The PDK used here is ASAP7 with modified .lib files: the timing, capacitance and power values were changed, while the .lef, .gds and wire RC files are unchanged. All results below are for the modified .lib, and differ from what the original PDK gives.

<file path="config.mk">
export PLATFORM = asap7
export DESIGN_NAME = debounce_edge_detect_flat
export DESIGN_NICKNAME = d
export VERILOG_FILES = /design/src/rtl/debounce_edge_detect_pkg.sv /design/src/rtl/debounce_edge_detect_if.sv /design/src/rtl/debounce_edge_detect_sync_dff_chain.sv /design/src/rtl/debounce_edge_detect.sv /design/src/flat_wrapper.sv
export SDC_FILE = /design/constraint.sdc
export NUM_CORES = 1
export LEC_CHECK = 0
export ABC_AREA = 1
export BC_NLDM_LIB_FILES = /design/modified/asap7sc7p5t_AO_RVT_FF_nldm_211120.lib /design/modified/asap7sc7p5t_INVBUF_RVT_FF_nldm_220122.lib /design/modified/asap7sc7p5t_OA_RVT_FF_nldm_211120.lib /design/modified/asap7sc7p5t_SIMPLE_RVT_FF_nldm_211120.lib /design/modified/asap7sc7p5t_SEQ_RVT_FF_nldm_220123.lib
export BUFFER_PORTS_ARGS = -buffer_cell BUFx3_ASAP7_75t_R
export CAP_MARGIN = 25
export CORE_AREA = 1 1 8.1 6.9
export CORNER = BC
export DETAILED_ROUTE_END_ITERATION = 8
export DIE_AREA = 0 0 9.1 7.9
export SKIP_LAST_GASP = 1
export SLEW_MARGIN = 25
export SYNTH_ARGS = -nofsm -noshare
export SYNTH_HDL_FRONTEND = slang
export SYNTH_SLANG_ARGS = --single-unit
</file>
<file path="constraint.sdc">
# times in ps, capacitances in fF
create_clock -name CLK -period 180 [get_ports CLK]
set_clock_uncertainty 10 [all_clocks]
set_input_delay 36 -clock CLK [delete_from_list [all_inputs] [get_ports CLK]]
set_output_delay 36 -clock CLK [all_outputs]
set_load 10 [all_outputs]
</file>
<file path="src/rtl/debounce_edge_detect_pkg.sv">
// Shared definitions for the debounce / edge-detect block:
// FSM state encoding and the default parameter values.
package debounce_edge_detect_pkg;

  typedef enum logic [1:0] {
    IDLE_LO = 2'd0,
    CHK_HI  = 2'd1,
    IDLE_HI = 2'd2,
    CHK_LO  = 2'd3
  } state_t;

  localparam int DEF_SYNC_STAGES = 2;
  localparam int DEF_DB_CYCLES   = 4;
  localparam int DEF_EVT_W       = 8;

endpackage

</file>
<file path="src/rtl/debounce_edge_detect_if.sv">
// Signal bundle for the debounce block. The master side drives the raw
// input and the counter clear. The slave side (the block) returns the
// clean level, the edge pulses and the event counter.
interface debounce_edge_detect_if #(
  parameter int EVT_W = 8
);
  logic             D_IN;
  logic             CLR_CNT;
  logic             LEVEL;
  logic             RISE;
  logic             FALL;
  logic [EVT_W-1:0] EVT_CNT;
  logic             OVF;

  modport master (
    output D_IN, CLR_CNT,
    input  LEVEL, RISE, FALL, EVT_CNT, OVF
  );

  modport slave (
    input  D_IN, CLR_CNT,
    output LEVEL, RISE, FALL, EVT_CNT, OVF
  );
endinterface

</file>
<file path="src/rtl/debounce_edge_detect_sync_dff_chain.sv">
// SYNC_STAGES-deep D-FF chain that brings an asynchronous input into the
// CLK domain. The chain has an async active-low reset, so every stage
// clears to 0 at once.
module sync_dff_chain #(
  parameter int SYNC_STAGES = 2
) (
  input  logic CLK,
  input  logic RESET,
  input  logic i_d,
  output logic o_q
);

  logic [SYNC_STAGES-1:0] r_sync;

  // Shift the raw input through the chain; stage 0 is the only D_IN sampler
  always_ff @(posedge CLK or negedge RESET) begin
    if (!RESET) r_sync <= '0;
    else        r_sync <= {r_sync[SYNC_STAGES-2:0], i_d};
  end

  assign o_q = r_sync[SYNC_STAGES-1];

endmodule

</file>
<file path="src/rtl/debounce_edge_detect.sv">
// Input conditioner. It synchronises a raw bouncing input, then debounces
// it with a four-state FSM. Outputs are a registered clean level,
// one-cycle rise/fall pulses and a saturating rise counter with a
// sticky overflow flag.
module debounce_edge_detect
  import debounce_edge_detect_pkg::*;
#(
  parameter int SYNC_STAGES = DEF_SYNC_STAGES,
  parameter int DB_CYCLES   = DEF_DB_CYCLES,
  parameter int EVT_W       = DEF_EVT_W
) (
  input  logic CLK,
  input  logic RESET,
  debounce_edge_detect_if.slave bus
);

  localparam int CW = $clog2(DB_CYCLES + 1);
  localparam logic [CW-1:0] CNT_LAST = CW'(DB_CYCLES - 1);

  logic             w_s;
  logic             w_rise_evt;
  state_t           r_state;
  logic [CW-1:0]    r_cnt;
  logic             r_level;
  logic             r_rise;
  logic             r_fall;
  logic [EVT_W-1:0] r_evt_cnt;
  logic             r_ovf;

  sync_dff_chain #(.SYNC_STAGES(SYNC_STAGES)) u_sync (
    .CLK   (CLK),
    .RESET (RESET),
    .i_d   (bus.D_IN),
    .o_q   (w_s)
  );

  // The counter sees the same edge that sets RISE, so both update together.
  assign w_rise_evt = (r_state == CHK_HI) && w_s && (r_cnt == CNT_LAST);

  // Debounce FSM: a new level needs DB_CYCLES consecutive equal samples.
  // The first of those samples is counted on entry to the CHK state.
  always_ff @(posedge CLK or negedge RESET) begin
    if (!RESET) begin
      r_state <= IDLE_LO;
      r_cnt   <= '0;
      r_level <= 1'b0;
      r_rise  <= 1'b0;
      r_fall  <= 1'b0;
    end else begin
      r_rise <= 1'b0;
      r_fall <= 1'b0;
      case (r_state)
        IDLE_LO: if (w_s) begin
          r_state <= CHK_HI;
          r_cnt   <= CW'(1);
        end
        CHK_HI: begin
          if (!w_s) begin
            r_state <= IDLE_LO;
            r_cnt   <= '0;
          end else if (r_cnt == CNT_LAST) begin
            r_state <= IDLE_HI;
            r_cnt   <= '0;
            r_level <= 1'b1;
            r_rise  <= 1'b1;
          end else begin
            r_cnt <= r_cnt + CW'(1);
          end
        end
        IDLE_HI: if (!w_s) begin
          r_state <= CHK_LO;
          r_cnt   <= CW'(1);
        end
        CHK_LO: begin
          if (w_s) begin
            r_state <= IDLE_HI;
            r_cnt   <= '0;
          end else if (r_cnt == CNT_LAST) begin
            r_state <= IDLE_LO;
            r_cnt   <= '0;
            r_level <= 1'b0;
            r_fall  <= 1'b1;
          end else begin
            r_cnt <= r_cnt + CW'(1);
          end
        end
        default: begin
          r_state <= IDLE_LO;
          r_cnt   <= '0;
        end
      endcase
    end
  end

  // Rise counter: it saturates at all-ones and sets a sticky OVF.
  // A clear on the same edge as a rise keeps that rise, so the count becomes 1.
  always_ff @(posedge CLK or negedge RESET) begin
    if (!RESET) begin
      r_evt_cnt <= '0;
      r_ovf     <= 1'b0;
    end else if (bus.CLR_CNT) begin
      r_evt_cnt <= w_rise_evt ? EVT_W'(1) : '0;
      r_ovf     <= 1'b0;
    end else if (w_rise_evt) begin
      if (&r_evt_cnt) r_ovf     <= 1'b1;
      else            r_evt_cnt <= r_evt_cnt + EVT_W'(1);
    end
  end

  assign bus.LEVEL   = r_level;
  assign bus.RISE    = r_rise;
  assign bus.FALL    = r_fall;
  assign bus.EVT_CNT = r_evt_cnt;
  assign bus.OVF     = r_ovf;

endmodule

</file>
<file path="src/flat_wrapper.sv">
// flat-port wrapper written by rule: the top's interface ports become plain ports
module debounce_edge_detect_flat import debounce_edge_detect_pkg::*;
#(
  parameter int SYNC_STAGES = DEF_SYNC_STAGES,
  parameter int DB_CYCLES   = DEF_DB_CYCLES,
  parameter int EVT_W       = DEF_EVT_W
)
  (CLK, RESET, bus_D_IN, bus_CLR_CNT, bus_LEVEL, bus_RISE, bus_FALL, bus_EVT_CNT, bus_OVF);
  debounce_edge_detect_if #(.EVT_W(EVT_W)) bus_i ();
  input  logic CLK;
  input  logic RESET;
  input wire logic [$bits(bus_i.D_IN)-1:0] bus_D_IN;
  input wire logic [$bits(bus_i.CLR_CNT)-1:0] bus_CLR_CNT;
  output wire logic [$bits(bus_i.LEVEL)-1:0] bus_LEVEL;
  output wire logic [$bits(bus_i.RISE)-1:0] bus_RISE;
  output wire logic [$bits(bus_i.FALL)-1:0] bus_FALL;
  output wire logic [$bits(bus_i.EVT_CNT)-1:0] bus_EVT_CNT;
  output wire logic [$bits(bus_i.OVF)-1:0] bus_OVF;
  assign bus_i.D_IN = bus_D_IN;
  assign bus_i.CLR_CNT = bus_CLR_CNT;
  assign bus_LEVEL = bus_i.LEVEL;
  assign bus_RISE = bus_i.RISE;
  assign bus_FALL = bus_i.FALL;
  assign bus_EVT_CNT = bus_i.EVT_CNT;
  assign bus_OVF = bus_i.OVF;
  debounce_edge_detect #(.SYNC_STAGES(SYNC_STAGES), .DB_CYCLES(DB_CYCLES), .EVT_W(EVT_W)) u_core (.CLK(CLK), .RESET(RESET), .bus(bus_i));
endmodule
</file>
<file path="asap7_excerpts/config.mk">
# From asap7/config.mk (excerpt)
# The design's config.mk overrides what is set with ?=.
export DONT_USE_CELLS          = *x1p*_ASAP7* *xp*_ASAP7*
export DONT_USE_CELLS          += SDF* ICG*
export PLACE_DENSITY ?= 0.60
export MIN_ROUTING_LAYER       ?= M2
export MIN_CLK_ROUTING_LAYER   ?= M4
export MAX_ROUTING_LAYER       ?= M7
</file>
<file path="asap7_excerpts/tech.lef">
# From asap7/lef/asap7_tech_1x_201209.lef (excerpt)
LAYER M1
  TYPE ROUTING ;
  DIRECTION VERTICAL ;
  PITCH 0.036 ;
  WIDTH 0.018 ;
END M1
LAYER M2
  TYPE ROUTING ;
  DIRECTION HORIZONTAL ;
  WIDTH 0.018 ;
  PITCH 0.045 0.036 ;
END M2
LAYER M3
  TYPE ROUTING ;
  DIRECTION VERTICAL ;
  PITCH 0.036 ;
  WIDTH 0.018 ;
END M3
LAYER M4
  TYPE ROUTING ;
  DIRECTION HORIZONTAL ;
  PITCH 0.048 ;
  WIDTH 0.024 ;
END M4
LAYER M5
  TYPE ROUTING ;
  DIRECTION VERTICAL ;
  PITCH 0.048 ;
  WIDTH 0.024 ;
END M5
LAYER M6
  TYPE ROUTING ;
  DIRECTION HORIZONTAL ;
  PITCH 0.064 ;
  WIDTH 0.032 ;
END M6
LAYER M7
  TYPE ROUTING ;
  DIRECTION VERTICAL ;
  PITCH 0.064 ;
  WIDTH 0.032 ;
  TYPE ROUTING ;
  DIRECTION VERTICAL ;
END M7
# From asap7/lef/asap7sc7p5t_28_R_1x_220121a.lef (excerpt)
SITE asap7sc7p5t
  CLASS CORE ;
  SIZE 0.054 BY 0.270 ;
END asap7sc7p5t
</file>
<file path="asap7_excerpts/setRC.tcl">
# From asap7/setRC.tcl (excerpt)
# Resistance in kohm and capacitance in fF, per um of wire. Final timing uses extracted values instead.
set_layer_rc -layer M2 -resistance 4.62311E-02 -capacitance 1.84542E-01
set_layer_rc -layer M3 -resistance 3.63251E-02 -capacitance 1.53955E-01
set_layer_rc -layer M4 -resistance 2.03083E-02 -capacitance 1.89434E-01
set_layer_rc -layer M5 -resistance 1.93005E-02 -capacitance 1.71593E-01
set_layer_rc -layer M6 -resistance 1.18619E-02 -capacitance 1.76146E-01
set_layer_rc -layer M7 -resistance 1.25311E-02 -capacitance 1.47030E-01
set_wire_rc -signal -resistance 3.23151E-02 -capacitance 1.73323E-01
set_wire_rc -clock -resistance 5.13971E-02 -capacitance 1.44549E-01
</file>
<file path="asap7_excerpts/modified/cells.lib">
/* modified .lib: these are not the original PDK's values */
/* Excerpt of the modified library that the flow read. Cells: for some kinds of gate, the type with
   the most total area after synthesis (run 1). It also covers part of the worst setup path after
   synthesis (run 1). Delay tables are given for some arcs of that path, cut to the rows and columns
   near its slews and loads. Of an arc's conditions, only those that set its delay on the path are
   kept. Further tables are examples, with their first few index points only. Units and nominal
   conditions, the same in each file, are given once. Other cells, attributes and tables are
   omitted. */
/* /design/modified/asap7sc7p5t_AO_RVT_FF_nldm_211120.lib (modified) */
library (asap7sc7p5t_AO_RVT_FF_nldm_211120) {
  delay_model : table_lookup;
  capacitive_load_unit (1,ff);
  leakage_power_unit : "1pW";
  time_unit : "1ps";
  voltage_unit : "1V";
  nom_voltage : 0.77;
  lu_table_template (delay_template_7x7_x1) {
    variable_1 : input_net_transition;
    variable_2 : total_output_net_capacitance;
  }
  power_lut_template (power_template_7x7_x1) {
    variable_1 : input_transition_time;
    variable_2 : total_output_net_capacitance;
  }
  cell (AOI21x1_ASAP7_75t_R) {
    area : 0.11664;
    leakage_power () {
      value : 95.3353;
    }
    pin (Y) {
      direction : output;
      function : "(!A1 * !B) + (!A2 * !B)";
      timing () {
        related_pin : "A2";
        timing_sense : negative_unate;
        timing_type : combinational;
        cell_fall (delay_template_7x7_x1) {
          index_1 ("10, 20, 40");
          index_2 ("0.72, 1.44");
          values ( \
            "4.64252, 5.70341", \
            "5.53219, 6.73142", \
            "6.71849, 8.2284" \
          );
        }
      }
      timing () {
        related_pin : "B";
        timing_sense : negative_unate;
        timing_type : combinational;
        when : "(A1 * !A2)";
        cell_rise (delay_template_7x7_x1) {
          index_1 ("5, 10, 20");
          index_2 ("0.36, 0.72");
          values ( \
            "4.4101, 5.07475", \
            "5.39352, 6.05988", \
            "6.77832, 7.66768" \
          );
        }
      }
      internal_power () {
        related_pin : "B";
        when : "(!A1 * !A2)";
        rise_power (power_template_7x7_x1) {
          index_1 ("5, 10, 20");
          index_2 ("0.36, 0.72, 1.44");
          values ( \
            "0.34104, 0.346061, 0.35128", \
            "0.335301, 0.338086, 0.343", \
            "0.339758, 0.340754, 0.342543" \
          );
        }
      }
    }
    pin (A1) {
      direction : input;
      capacitance : 0.94224;
      rise_capacitance : 0.929693;
      fall_capacitance : 0.94224;
    }
    pin (A2) {
      direction : input;
      capacitance : 0.828225;
      rise_capacitance : 0.827518;
      fall_capacitance : 0.828225;
    }
    pin (B) {
      direction : input;
      capacitance : 0.943631;
      rise_capacitance : 0.943631;
      fall_capacitance : 0.941739;
    }
  }
}
/* /design/modified/asap7sc7p5t_INVBUF_RVT_FF_nldm_220122.lib (modified) */
library (asap7sc7p5t_INVBUF_RVT_FF_nldm_211120) {
  lu_table_template (delay_template_7x7_x1) {
    variable_1 : input_net_transition;
    variable_2 : total_output_net_capacitance;
  }
  power_lut_template (power_template_7x7_x1) {
    variable_1 : input_transition_time;
    variable_2 : total_output_net_capacitance;
  }
  cell (BUFx6f_ASAP7_75t_R) {
    area : 0.1458;
    leakage_power () {
      value : 545.344;
    }
    pin (Y) {
      direction : output;
      function : "A";
      timing () {
        related_pin : "A";
        timing_sense : positive_unate;
        timing_type : combinational;
        cell_rise (delay_template_7x7_x1) {
          index_1 ("5, 10, 20");
          index_2 ("2.88, 5.76, 11.52");
          values ( \
            "9.05548, 10.4314, 12.8108", \
            "10.3317, 11.7007, 14.0594", \
            "12.3852, 13.7701, 16.139" \
          );
        }
      }
    }
    pin (A) {
      direction : input;
      capacitance : 1.38649;
      rise_capacitance : 1.38649;
      fall_capacitance : 1.3828;
    }
  }
  cell (INVx1_ASAP7_75t_R) {
    area : 0.04374;
    leakage_power () {
      value : 79.2574;
    }
    pin (Y) {
      direction : output;
      function : "!A";
      timing () {
        related_pin : "A";
        timing_sense : negative_unate;
        timing_type : combinational;
        cell_rise (delay_template_7x7_x1) {
          index_1 ("5, 10");
          index_2 ("0.72, 1.44");
          values ( \
            "3.24328, 4.47649", \
            "4.16623, 5.52662" \
          );
        }
      }
      internal_power () {
        related_pin : "A";
        rise_power (power_template_7x7_x1) {
          index_1 ("5, 10, 20");
          index_2 ("0.72, 1.44, 2.88");
          values ( \
            "0.167042, 0.172038, 0.176137", \
            "0.160833, 0.163839, 0.166883", \
            "0.163002, 0.164177, 0.165157" \
          );
        }
      }
    }
    pin (A) {
      direction : input;
      capacitance : 0.670042;
      rise_capacitance : 0.670004;
      fall_capacitance : 0.670042;
    }
  }
}
/* /design/modified/asap7sc7p5t_OA_RVT_FF_nldm_211120.lib (modified) */
library (asap7sc7p5t_OA_RVT_FF_nldm_211120) {
  lu_table_template (delay_template_7x7_x1) {
    variable_1 : input_net_transition;
    variable_2 : total_output_net_capacitance;
  }
  cell (OAI21x1_ASAP7_75t_R) {
    area : 0.11664;
    leakage_power () {
      value : 107.142;
    }
    pin (Y) {
      direction : output;
      function : "(!A1 * !A2) + (!B)";
      timing () {
        related_pin : "A1";
        timing_sense : negative_unate;
        timing_type : combinational;
        cell_rise (delay_template_7x7_x1) {
          index_1 ("5, 10, 20");
          index_2 ("0.72, 1.44");
          values ( \
            "5.48935, 6.86883", \
            "6.57325, 7.93109", \
            "8.38217, 10.0616" \
          );
        }
      }
    }
    pin (A1) {
      direction : input;
      capacitance : 1.18964;
      rise_capacitance : 1.18964;
      fall_capacitance : 1.17592;
    }
    pin (A2) {
      direction : input;
      capacitance : 1.03576;
      rise_capacitance : 1.03451;
      fall_capacitance : 1.03576;
    }
    pin (B) {
      direction : input;
      capacitance : 1.32373;
      rise_capacitance : 1.32314;
      fall_capacitance : 1.32373;
    }
  }
}
/* /design/modified/asap7sc7p5t_SIMPLE_RVT_FF_nldm_211120.lib (modified) */
library (asap7sc7p5t_SIMPLE_RVT_FF_nldm_250407) {
  lu_table_template (delay_template_7x7) {
    variable_1 : input_net_transition;
    variable_2 : total_output_net_capacitance;
  }
  cell (AND2x2_ASAP7_75t_R) {
    area : 0.08748;
    cell_leakage_power : 192.832;
    leakage_power () {
      value : 192.832;
    }
    pin (Y) {
      direction : output;
      function : "(A * B)";
      timing () {
        related_pin : "A";
        timing_sense : positive_unate;
        timing_type : combinational;
        cell_rise (delay_template_7x7) {
          index_1 ("5, 10");
          index_2 ("1.44, 2.88");
          values ( \
            "15.686, 18.3719", \
            "16.733, 19.4163" \
          );
        }
      }
    }
    pin (A) {
      direction : input;
      capacitance : 0.605114;
      rise_capacitance : 0.605114;
      fall_capacitance : 0.593033;
    }
    pin (B) {
      direction : input;
      capacitance : 0.617402;
      rise_capacitance : 0.616469;
      fall_capacitance : 0.617402;
    }
  }
  cell (NAND2x1_ASAP7_75t_R) {
    area : 0.08748;
    cell_leakage_power : 89.818;
    leakage_power () {
      value : 89.818;
    }
    pin (Y) {
      direction : output;
      function : "(!A) + (!B)";
      timing () {
        related_pin : "B";
        timing_sense : negative_unate;
        timing_type : combinational;
        cell_rise (delay_template_7x7) {
          index_1 ("10, 20, 40");
          index_2 ("1.44, 2.88");
          values ( \
            "6.14816, 8.61192", \
            "7.9608, 10.7042", \
            "10.5338, 14.1353" \
          );
        }
      }
    }
    pin (A) {
      direction : input;
      capacitance : 1.12214;
      rise_capacitance : 1.12214;
      fall_capacitance : 1.08712;
    }
    pin (B) {
      direction : input;
      capacitance : 1.12377;
      rise_capacitance : 1.1221;
      fall_capacitance : 1.12377;
    }
  }
  cell (NAND2x2_ASAP7_75t_R) {
    area : 0.1458;
    pin (Y) {
      direction : output;
      function : "(!A) + (!B)";
      timing () {
        related_pin : "A";
        timing_sense : negative_unate;
        timing_type : combinational;
        cell_rise (delay_template_7x7) {
          index_1 ("10, 20");
          index_2 ("1.44, 2.88");
          values ( \
            "5.79614, 7.05467", \
            "7.57962, 9.08604" \
          );
        }
      }
    }
    pin (A) {
      direction : input;
      capacitance : 2.18305;
      rise_capacitance : 2.18305;
      fall_capacitance : 2.11764;
    }
    pin (B) {
      direction : input;
      capacitance : 2.31063;
      rise_capacitance : 2.30667;
      fall_capacitance : 2.31063;
    }
  }
  cell (NOR2x1_ASAP7_75t_R) {
    area : 0.08748;
    cell_leakage_power : 94.9569;
    leakage_power () {
      value : 94.9569;
    }
    pin (Y) {
      direction : output;
      function : "(!A * !B)";
    }
    pin (A) {
      direction : input;
      capacitance : 0.980496;
      rise_capacitance : 0.947475;
      fall_capacitance : 0.980496;
    }
    pin (B) {
      direction : input;
      capacitance : 0.993771;
      rise_capacitance : 0.993771;
      fall_capacitance : 0.992007;
    }
  }
  cell (NOR2x2_ASAP7_75t_R) {
    area : 0.1458;
    pin (Y) {
      direction : output;
      function : "(!A * !B)";
      timing () {
        related_pin : "A";
        timing_sense : negative_unate;
        timing_type : combinational;
        cell_fall (delay_template_7x7) {
          index_1 ("10, 20, 40, 80");
          index_2 ("5.76, 11.52, 23.04");
          values ( \
            "9.21056, 13.7712, 22.8075", \
            "11.3149, 15.9095, 24.956", \
            "14.6242, 20.0937, 29.2902", \
            "19.0653, 26.2379, 37.5186" \
          );
        }
      }
    }
    pin (A) {
      direction : input;
      capacitance : 1.89748;
      rise_capacitance : 1.8349;
      fall_capacitance : 1.89748;
    }
    pin (B) {
      direction : input;
      capacitance : 2.00392;
      rise_capacitance : 2.00392;
      fall_capacitance : 2.00012;
    }
  }
  cell (OR3x1_ASAP7_75t_R) {
    area : 0.08748;
    cell_leakage_power : 95.3768;
    leakage_power () {
      value : 95.3768;
    }
    pin (Y) {
      direction : output;
      function : "(A) + (B) + (C)";
      timing () {
        related_pin : "A";
        timing_sense : positive_unate;
        timing_type : combinational;
        cell_rise (delay_template_7x7) {
          index_1 ("5, 10");
          index_2 ("0.72, 1.44");
          values ( \
            "8.08828, 9.77354", \
            "9.22768, 10.9151" \
          );
        }
      }
    }
    pin (A) {
      direction : input;
      capacitance : 0.647158;
      rise_capacitance : 0.647158;
      fall_capacitance : 0.645942;
    }
    pin (B) {
      direction : input;
      capacitance : 0.607055;
      rise_capacitance : 0.595445;
      fall_capacitance : 0.607055;
    }
    pin (C) {
      direction : input;
      capacitance : 0.639805;
      rise_capacitance : 0.626831;
      fall_capacitance : 0.639805;
    }
  }
  cell (TIEHIx1_ASAP7_75t_R) {
    area : 0.04374;
    cell_leakage_power : 1.53078;
    leakage_power () {
      value : 1.53078;
    }
    pin (H) {
      direction : output;
      function : "1";
    }
  }
  cell (XOR2x2_ASAP7_75t_R) {
    area : 0.16038;
    cell_leakage_power : 255.506;
    leakage_power () {
      value : 255.506;
    }
    pin (Y) {
      direction : output;
      function : "(A * !B) + (!A * B)";
      timing () {
        related_pin : "A";
        timing_sense : non_unate;
        timing_type : combinational;
        cell_rise (delay_template_7x7) {
          index_1 ("5, 10, 20");
          index_2 ("1.44, 2.88, 5.76");
          values ( \
            "13.6131, 15.1367, 17.7302", \
            "14.4778, 16.0038, 18.5968", \
            "15.9817, 17.509, 20.1036" \
          );
        }
      }
    }
    pin (A) {
      direction : input;
      capacitance : 0.975909;
      rise_capacitance : 0.900345;
      fall_capacitance : 0.975909;
    }
    pin (B) {
      direction : input;
      capacitance : 1.06011;
      rise_capacitance : 1.06011;
      fall_capacitance : 1.0537;
    }
  }
}
/* /design/modified/asap7sc7p5t_SEQ_RVT_FF_nldm_220123.lib (modified) */
library (asap7sc7p5t_SEQ_RVT_FF_nldm_220123) {
  lu_table_template (delay_template_7x7) {
    variable_1 : input_net_transition;
    variable_2 : total_output_net_capacitance;
  }
  power_lut_template (passive_power_template_7x1) {
    variable_1 : input_transition_time;
  }
  cell (DFFASRHQNx1_ASAP7_75t_R) {
    area : 0.37908;
    leakage_power () {
      value : 467.144;
    }
    pin (QN) {
      direction : output;
      function : "IQN";
      timing () {
        related_pin : "CLK";
        timing_sense : non_unate;
        timing_type : rising_edge;
        cell_rise (delay_template_7x7) {
          index_1 ("5, 10");
          index_2 ("5.76, 11.52, 23.04");
          values ( \
            "55.4236, 71.7219, 102.198", \
            "56.9343, 73.2693, 103.68" \
          );
        }
      }
    }
    pin (CLK) {
      direction : input;
      capacitance : 0.503152;
      rise_capacitance : 0.503152;
      fall_capacitance : 0.502958;
      internal_power () {
        when : "(!D * !RESETN * !SETN * !QN)";
        rise_power (passive_power_template_7x1) {
          index_1 ("5, 10, 20");
          values ( \
            "0.31443, 0.30988, 0.305474" \
          );
        }
      }
    }
    pin (D) {
      direction : input;
      capacitance : 0.623429;
      rise_capacitance : 0.623429;
      fall_capacitance : 0.620511;
    }
    pin (RESETN) {
      direction : input;
      capacitance : 0.802909;
      rise_capacitance : 0.802909;
      fall_capacitance : 0.800303;
    }
    pin (SETN) {
      direction : input;
      capacitance : 1.16446;
      rise_capacitance : 1.16211;
      fall_capacitance : 1.16446;
    }
    ff (IQN,IQNN) {
      clear : "!SETN";
      clocked_on : "CLK";
      next_state : "!D";
      preset : "!RESETN";
    }
  }
}
</file>
# results with the modified .lib
# After elaboration in Yosys (flattened, before gate mapping)

Index checks and enable logic that the tools add are counted.
Widths: inputs -> output; s select.

$add $sub $neg: 2
Shift operators: 0
Bitwise logic cells: 0
Multiplexer cells: 30
Reductions and logical operators: 12
Divide/modulo/power cells: 0
$mul: 0
Magnitude comparators: 0
Equal/unequal tests: 13

Operators with widths:

| cell                | number |
|---|---|
| $mux 8              | 3 |
| $mux 3              | 5 |
| $mux 1              | 13 |
| $mux 2              | 6 |
| $ne 2x2->1 const B  | 6 |
| $pmux 3 s4          | 1 |
| $add 8x1->8 const B | 1 |
| $pmux 2 s4          | 1 |
| $reduce_and 8->1    | 1 |
| $reduce_and 2->1    | 3 |
| $reduce_bool 2->1   | 3 |
| $reduce_and 5->1    | 1 |
| $eq 2x2->1 const B  | 2 |
| $reduce_and 4->1    | 1 |
| $add 3x1->3 const B | 1 |
| $eq 3x2->1 const B  | 1 |
| $ne 3x2->1 const B  | 1 |
| $ne 3x3->1 const B  | 1 |
| $eq 2x1->1 const B  | 1 |
| $logic_and 1x1->1   | 2 |
| $logic_not 2->1     | 1 |
| $ne 2x1->1 const B  | 1 |
| $pmux 1 s2          | 1 |

ROM bits: 0
Output and inout bits: 12
Bits in latches: 0
Memories kept: 0
Bits in registers: 19
Bits of input ports: 4
RAM bits: 0
Word-level logic and storage cells: 65

# Depth between registers and ports, before layout

Gate-level depths: netlist (run 1).

Depth after elaboration: 5
Depth in mapped cells: 7
Gate-level depth less buffers: 6

# Cells and area by module

Synthesis (run 1) repeated with hierarchy kept, for this count alone.

Cells, all modules: 124
Area, all modules: 17.438 sq um

Modules (own cells, without submodules):

| module               | sequential area each (sq um) | area each (sq um) | instances | cells each |
|---|---|---|---|---|
| debounce_edge_detect | 6.444                        | 16.519            | 1         | 119 |
| sync_dff_chain       | 0.758                        | 0.919             | 1         | 5 |

# Worst setup path before layout (run 1)

OpenSTA, ideal clock, no wires.

Kind: register to register
Start: reg u_core.r_evt_cnt[0] (netlist: u_core.bus.EVT_CNT[0])
End: reg u_core.r_evt_cnt[5] (netlist: u_core.bus.EVT_CNT[5])
Data required time: 155.4 ps
Buffers on the path: 0
Data arrival time: 110.2 ps
Clock period less this slack: 134.8 ps
Path slack: 45.2 ps
Stages on the path, launching flop included: 7
Library setup time: 14.6 ps
Path through: DFFASRHQNx1 > NOR2x2 > NAND2x2 > NOR2x2 > NAND2x1 > AOI21x1 > AOI21x1

Word-level cells in the longest chain between the ends: 4
Elaborated cells between the ends (all ways): 7
Classes of those cells: add/sub: 1; eq/ne: 1; mux: 3; reduce/logical: 2

Ends and longest elaborated chain:

| what                   | line                        | text |
|---|---|---|
| start, declared        | debounce_edge_detect.sv:27  | `logic [EVT_W-1:0] r_evt_cnt;` |
| start signal, assigned | debounce_edge_detect.sv:102 | `r_evt_cnt <= w_rise_evt ? EVT_W'(1) : '0;` |
| start signal, assigned | debounce_edge_detect.sv:106 | `else r_evt_cnt <= r_evt_cnt + EVT_W'(1);` |
| $add 8x1->8            | debounce_edge_detect.sv:106 |  |
| $mux 8                 | debounce_edge_detect.sv:105 | `if (&r_evt_cnt) r_ovf <= 1'b1;` |
| $mux 8                 | debounce_edge_detect.sv:104 | `end else if (w_rise_evt) begin` |
| $mux 8                 | debounce_edge_detect.sv:101 | `end else if (bus.CLR_CNT) begin` |

Several ways; a longest one is shown, not always the timed one. The select of a mux whose other input is x is not followed.
A chain may end at the register's enable or synchronous reset.

# Worst setup path after layout (run 1)

Start: reg u_core.r_evt_cnt[4] (netlist: u_core.bus.EVT_CNT[4])
End: out bus_EVT_CNT[4]

RTL lines:

| what          | line               | text |
|---|---|---|
| end, declared | flat_wrapper.sv:17 | `output wire logic [$bits(bus_i.EVT_CNT)-1:0] bus_EVT_CNT;` |

No word-level cell between the ends.

# The excerpt's cells in the synthesized netlist (run 1)

Instances and area:

| library cell    | number | total area (sq um) |
|---|---|---|
| DFFASRHQNx1     | 19     | 7.203 |
| AOI21x1         | 15     | 1.750 |
| INVx1           | 23     | 1.006 |
| NAND2x1         | 11     | 0.962 |
| NOR2x1          | 11     | 0.962 |
| OAI21x1         | 7      | 0.816 |
| NOR2x2          | 4      | 0.583 |
| XOR2x2          | 3      | 0.481 |
| NAND2x2         | 2      | 0.292 |
| AND2x2          | 2      | 0.175 |
| BUFx6f          | 1      | 0.146 |
| OR3x1           | 1      | 0.087 |
| TIEHIx1         | 1      | 0.044 |
| other types (6) | 13     | 1.633 |
| total           | 113    | 16.140 |

# Cell delays on the worst setup path before layout (run 1)

OpenSTA, ideal clock, no wires.

Kind: register to register
Launch clock arrival: 0.0 ps

Arc by arc:

| library cell | arc       | edges        | input transition (ps) | fanout | output load (fF) | cell delay (ps) |
|---|---|---|---|---|---|---|
| DFFASRHQNx1  | CLK -> QN | rise -> rise | 0.0                   | 5      | 5.89             | 54.3 |
| NOR2x2       | A -> Y    | rise -> fall | 44.1                  | 5      | 7.01             | 16.3 |
| NAND2x2      | A -> Y    | fall -> rise | 19.5                  | 2      | 2.87             | 9.0 |
| NOR2x2       | A -> Y    | rise -> fall | 10.1                  | 6      | 7.32             | 10.5 |
| NAND2x1      | B -> Y    | fall -> rise | 15.2                  | 3      | 2.48             | 9.0 |
| AOI21x1      | A2 -> Y   | rise -> fall | 13.5                  | 1      | 0.94             | 5.3 |
| AOI21x1      | B -> Y    | fall -> rise | 10.1                  | 1      | 0.62             | 5.9 |

Data arrival time: 110.2 ps
Data required time: 155.4 ps
Path slack: 45.2 ps

# results with the modified .lib
==> results_dict.tcl, run 1 <==
set metrics [dict create \
    outcome "completed" \
    dominant_combinational_cell_family_by_area_after_synthesis "simple AND/OR/NAND/NOR gates" \
    route.vias.total 980 \
    final_max_slew_viol_count 0 \
    cp.required_ps 134 \
    syn-cell-area_sq_um 16.14 \
    drc 0 \
    core.rowCount 21 \
    path_delay_family "flip-flops" \
    synth_xor_area_share_pct 2.981 \
    critical_path.endpoint_type "primary output" \
    synth_fa_ha_area_share_pct 0 \
    setup.reg_to_reg.worst_slack_ps 36 \
    number_of_nets_in_the_final_layout 155 \
    clock_tree_from_tritoncts "done" \
    finalSetupTns_ps 0 \
    dp_area_sq_um 19.25 \
    die_h_um 7.900 \
    p_int_uw 223.0 \
    floorplan_die_area_sq_um 71.89 \
    routed_wire_length_per_instance_um 1.281 \
    comb_power_share_pct 41.8 \
    timing.critical_path.slowest_stage_cell "DFFASRHQNx1" \
    cts.root.buffer_cell "BUFx2" \
    dp_cells 186 \
    relSlewSlack_pct 81.95 \
    postRouteWirelength_um 246 \
    timing.final.setup_violations 0 \
    clockPowerShare_pct 17.0 \
    period_minus_slack_ps 165.8 \
    leakagePower_uw 0.01573 \
    multiInputGateArea_sq_um 7.611 \
    timing.final.crit_share_pct 92.12 \
    grt.total_usage_pct 4.860 \
    die_width_um 9.100 \
    cts_sinks 19 \
    detailed_router_s_first_iteration_violation_count 7 \
    post_synth_and_or_nand_nor_area_fraction_pct 25.93 \
    final_global_route_overflow_total 0 \
    maxClockFrequency_mhz 6030 \
    syn2layout_area_growth_pct 21.95 \
    postSynthAreaPerCell_sq_um 0.1428 \
    timing.critical_path.cells "INVx1, BUFx3" \
    initial_core_utilization_pct 40.24 \
    buffer_ports.inserted 15 \
    placer_s_final_routability_congestion_estimate 0.4713 \
    drive_gt1_share_pct 23.33 \
    max_cap_viol_count 0 \
    timing.setup.critical_path_class "reg2out" \
    tightest_pin_transition_ps 57.76 \
    n_antenna_cell 0 \
    final_non_filler_cells 192 \
    first_global_vias 969 \
    drtPass1Iterations 2 \
    pin_count_of_the_biggest_net_entering_global_routing 20 \
    floorplan.io_pins 16 \
    clk_pin_slew_ps 20 \
    synth_cell_type_count 19 \
    critical_path_peak_fanout 6 \
    cts_post_setup_buffers_inserted 0 \
    area_fraction_in_compound_gates_after_synthesis_pct 18.25 \
    cp-start-kind "flop" \
    worst_ep_arrival_time_ps 120 \
    utilization_pct 49.07 \
    peakVddDrop_mv 6.181 \
    hold_violations 0 \
    synth-warning-count 1 \
    cts-buffers-inserted 3 \
    fillerInstances 218 \
    critPathBufInv 2 \
    clock_tree.htree_level_count 1 \
    ys_seq_area_share_pct 44.63 \
    share_seq_of_total_power_pct 41.2 \
    switching_share_pct 46.27 \
    floorplan.core_area_sq_um 40.11 \
    p_per_area_nw_per_um2 21090 \
    cts.path.max_buffers 2 \
    ff_latch_area_sq_um 7.203 \
    grt_first_pass_wirelength_um 432 \
    vias_per_cell 5.104 \
    hold-worst-slack_ps 1.702 \
    min-delay-path-class "in2reg" \
    clkLatencyLatePin_ps 28 \
    worst_path_largest_cell_delay_ps 65 \
    setup_repair_after_global_routing_missed_its_margin "no" \
    drtAntennaViolNets 0 \
    synth_cells 113 \
    power.switching_uw 192.1 \
    dp_hpwl_um 196.8 \
    synth.ff_latch_count 19 \
    stdcell_area_sq_um 19.68 \
]
## per-stage QoR
| stage | total power (uW) | worst slack [ps] |
|---|---|---|
| after global routing | 432.4 | 10.24 |
| after floorplan | 321.1 | 45.17 |
| after detailed placement | 348.6 | 40.44 |
| after CTS | 420.3 | 13.86 |
| after global placement | 348.0 | 42.66 |
| final | 415.1 | 14.18 |
## cell type report
cell class                 instances  share of cell area (%)
clock buffer                       4                   1.481
inverter                          24                   5.407
multi-input combinational         67                   38.67
sequential                        19                   36.59
tap                               42                   6.222
tie                               19                   4.222
timing repair buffer              17                   7.407
## routing by layer
layer / global-route usage [%] / wire length [um] / up-vias
M1: - / - / 400
M2: 11.47 / 106 / 529
M3: 8.557 / 107 / 39
M4: 2.251 / 20 / 12
M5: 1.815 / 11 / 0
M6: 0 / 0 / 0
M7: 0 / 0 / -
## registers in the layout, indices dropped and copies added (netlist names)
signal	cells
u_core.bus.LEVEL	1
u_core.bus.EVT_CNT	8
u_core.bus.OVF	1
u_core.bus.RISE	1
u_core.u_sync.r_sync	2
u_core.bus.FALL	1
u_core.r_cnt	3
u_core.r_state	2
## layout by cell type (no fill, tap or decap)
master	n
INVx1	23
AO21x1	2
DFFASRHQNx1	19
INVx2	1
NOR2x1	11
AND2x2	2
XOR2x2	3
TIEHIx1	19
NOR2x2	4
OR3x1	1
OA21x2	2
NAND2x2	2
NOR3x1	3
BUFx2	6
OAI21x1	7
NAND3x1	4
NAND2x1	11
AOI21x1	15
BUFx3	15
## power by group through the flow
stage	sequential, uW	clock (uW)	combinational [uW]
floorplan	172	0	149
global placement	174	0	174
detailed placement	175	0	174
CTS	171	73.9	175
global route	173	77.9	182
finish	171	70.5	173
## what timing repair did
item / 4_1_cts / 5_1_grt
gates resized for setup: 0 / 0
hold endpoints to repair: 20 / 0
hold buffers: 2 / 0
## cells by family (layout without fill, tap and decap cells)
kind of cell / Yosys count / after routing
other: 1 / 19
buffers and inverters: 26 / 45
XOR/XNOR: 3 / 3
AND/OR/NAND/NOR: 38 / 38
flip-flops: 19 / 19
AO/OA/AOI/OAI: 26 / 26
## final timing paths
| kind | from | end | cells after the start |
|---|---|---|---|
| worst min register to register | u_core.u_sync.r_sync[0]$_DFF_PN0_ | u_core.u_sync.r_sync[1]$_DFF_PN0_ | 1 |
| max in group asynchronous | RESET | u_core.r_cnt[0]$_DFFE_PN0P_ | 2 |
| worst min-delay path | bus_D_IN | u_core.u_sync.r_sync[0]$_DFF_PN0_ | 2 |
| worst max-delay path | u_core.bus.EVT_CNT[4]$_DFFE_PN0P_ | bus_EVT_CNT[4] | 2 |
| worst max register to register | u_core.bus.EVT_CNT[0]$_DFFE_PN0P_ | u_core.bus.EVT_CNT[6]$_DFFE_PN0P_ | 6 |
| min in group asynchronous | RESET | u_core.bus.EVT_CNT[3]$_DFFE_PN0P_ | 2 |
## Yosys cell counts
library cell | number | area, sq um
BUFx2 | 1 | 0.07290
INVx1 | 23 | 1.006
OA21x2 | 2 | 0.2041
INVx2 | 1 | 0.05832
TIEHIx1 | 1 | 0.04374
NOR2x1 | 11 | 0.9623
XOR2x2 | 3 | 0.4811
DFFASRHQNx1 | 19 | 7.203
BUFx6f | 1 | 0.1458
OAI21x1 | 7 | 0.8165
NAND2x1 | 11 | 0.9623
NOR2x2 | 4 | 0.5832
NOR3x1 | 3 | 0.4811
NAND3x1 | 4 | 0.6415
OR3x1 | 1 | 0.08748
AOI21x1 | 15 | 1.750
AO21x1 | 2 | 0.1750
AND2x2 | 2 | 0.1750
NAND2x2 | 2 | 0.2916
No activity file was read; power rests on OpenSTA's default activity.
==> inputs of run 2 (changes only) <==
Clock period 180 ps to 212 ps, I/O delays scaled along.
# results with the modified .lib
==> results_dict.tcl, run 2 (synthesis results as in run 1) <==
set metrics [dict create \
    layout_common_cells "INVx1, DFFASRHQNx1, TIEHIx1, AOI21x1, BUFx3" \
    buffer_ports.inserted 15 \
    critical_path_peak_fanout 6 \
    postRouteWirelength_um 245 \
    clock_tree_from_tritoncts "done" \
    tightest_pin_transition_ps 56.49 \
    pin_count_of_the_biggest_net_entering_global_routing 20 \
    clkLatencyLatePin_ps 28 \
    clk_pin_slew_ps 21 \
    drtAntennaViolNets 0 \
    final_max_slew_viol_count 0 \
    cp-start-kind "flop" \
    floorplan.core_area_sq_um 40.11 \
    reg2reg_from "u_core.bus.EVT_CNT[0]$_DFFE_PN0P_" \
    setup_repair_after_global_routing_missed_its_margin "no" \
    detailed_router_s_first_iteration_violation_count 19 \
    worst_ep_arrival_time_ps 119 \
    cts.root.buffer_cell "BUFx2" \
    initial_core_utilization_pct 40.24 \
    placer_s_final_routability_congestion_estimate 0.4776 \
    first_global_vias 925 \
    cp.required_ps 160 \
    switching_share_pct 46.63 \
    syn2layout_area_growth_pct 21.95 \
    n_antenna_cell 0 \
    finalSetupTns_ps 0 \
    max_cap_viol_count 0 \
    floorplan.io_pins 16 \
    cts-buffers-inserted 3 \
    period_minus_slack_ps 171.8 \
    core.rowCount 21 \
    setup.reg_to_reg.worst_slack_ps 71 \
    die_width_um 9.100 \
    floorplan_die_area_sq_um 71.89 \
    leakagePower_uw 0.01573 \
    hold-worst-slack_ps 7.800 \
    dp_hpwl_um 199.9 \
    cts.path.max_buffers 2 \
    timing.final.setup_violations 0 \
    clockPowerShare_pct 17.3 \
    post-layout-total-power_uw 354.7 \
    power.switching_uw 165.4 \
    reg2reg_to "u_core.bus.EVT_CNT[5]$_DFFE_PN0P_" \
    routed_wire_length_per_instance_um 1.276 \
    cts_post_setup_buffers_inserted 0 \
    final_global_route_overflow_total 0 \
    p_per_area_nw_per_um2 18020 \
    number_of_nets_in_the_final_layout 155 \
    peakVddDrop_mv 5.386 \
    clock_tree.htree_level_count 1 \
    max_ffs_per_register 8 \
    timing.final.crit_share_pct 81.02 \
    vias_per_cell 5.203 \
    hold_violations 0 \
    drc 0 \
    cts_sinks 19 \
    timing.setup.critical_path_class "reg2out" \
    relSlewSlack_pct 82.35 \
    drive_gt1_share_pct 23.33 \
    p_int_uw 189.3 \
    min-delay-path-class "in2reg" \
    most_common_library_cell_in_the_layout_ignoring_fill_and_taps "INVx1" \
    grt.total_usage_pct 4.618 \
    maxClockFrequency_mhz 5822 \
    grt_first_pass_wirelength_um 408 \
    setup.worst_path.end "bus_EVT_CNT[4]" \
    route.vias.total 999 \
    drtPass1Iterations 2 \
    share_seq_of_total_power_pct 40.9 \
    outcome "completed" \
    worstSetupStartpoint "u_core.bus.EVT_CNT[4]$_DFFE_PN0P_" \
    rr_worst_depth 6 \
    critical_path.endpoint_type "primary output" \
    die_h_um 7.900 \
    utilization_pct 49.07 \
    comb_power_share_pct 41.7 \
]
[run 2: power groups by stage]
stage,clock network [uW],logic [uW],registers (uW)
floorplan,0,127,146
global placement,0,147,148
detailed placement,0,149,148
CTS,63.5,149,145
global route,67.5,154,147
finish,61.4,148,145
[run 2: cell type report]
type	instances	area (sq um)
multi-input combinational	67	7.611
inverter	24	1.064
clock buffer	4	0.2916
timing repair buffer	17	1.458
fill	214	20.43
tap	42	1.225
tie	19	0.8311
sequential	19	7.203
[run 2: critical path: stages (launching register included)]
cell	delay (ps)
DFFASRHQNx1	65
INVx1	8
BUFx3	17
[run 2: timing repair]
item / in CTS / in global routing
hold endpoints to repair: 1 / 2
hold buffers: 1 / 1
gates resized for setup: 0 / 0
[run 2: through the flow]
stage	cells	area (sq um)	worst slack, ps
global route	192	19.68	36.50
finish	192	19.68	40.24
global placement	186	19.25	73.94
CTS	191	19.61	39.95
floorplan	131	16.93	77.17
detailed placement	186	19.25	72.26
[run 2: how the worst min path moves through the flow]
stage / depth (start not counted) / from / end
final: 2 / bus_CLR_CNT / u_core.bus.OVF$_DFFE_PN0P_
after global routing: 2 / bus_CLR_CNT / u_core.bus.OVF$_DFFE_PN0P_
after CTS: 1 / RESET / u_core.bus.EVT_CNT[4]$_DFFE_PN0P_
after detailed placement: 1 / u_core.u_sync.r_sync[0]$_DFF_PN0_ / u_core.u_sync.r_sync[1]$_DFF_PN0_
after global placement: 1 / u_core.u_sync.r_sync[0]$_DFF_PN0_ / u_core.u_sync.r_sync[1]$_DFF_PN0_
after floorplan: 0 / RESET / u_core.bus.EVT_CNT[0]$_DFFE_PN0P_
[run 2: routing by layer]
layer  routed length (um)  vias up  global-route usage [%]
M1                      -      400                       -
M2                    118      558                   11.18
M3                    102       30                   8.141
M4                     14       11                   1.955
M5                      9        0                   1.564
M6                      0        0                       0
M7                      0        -                       0
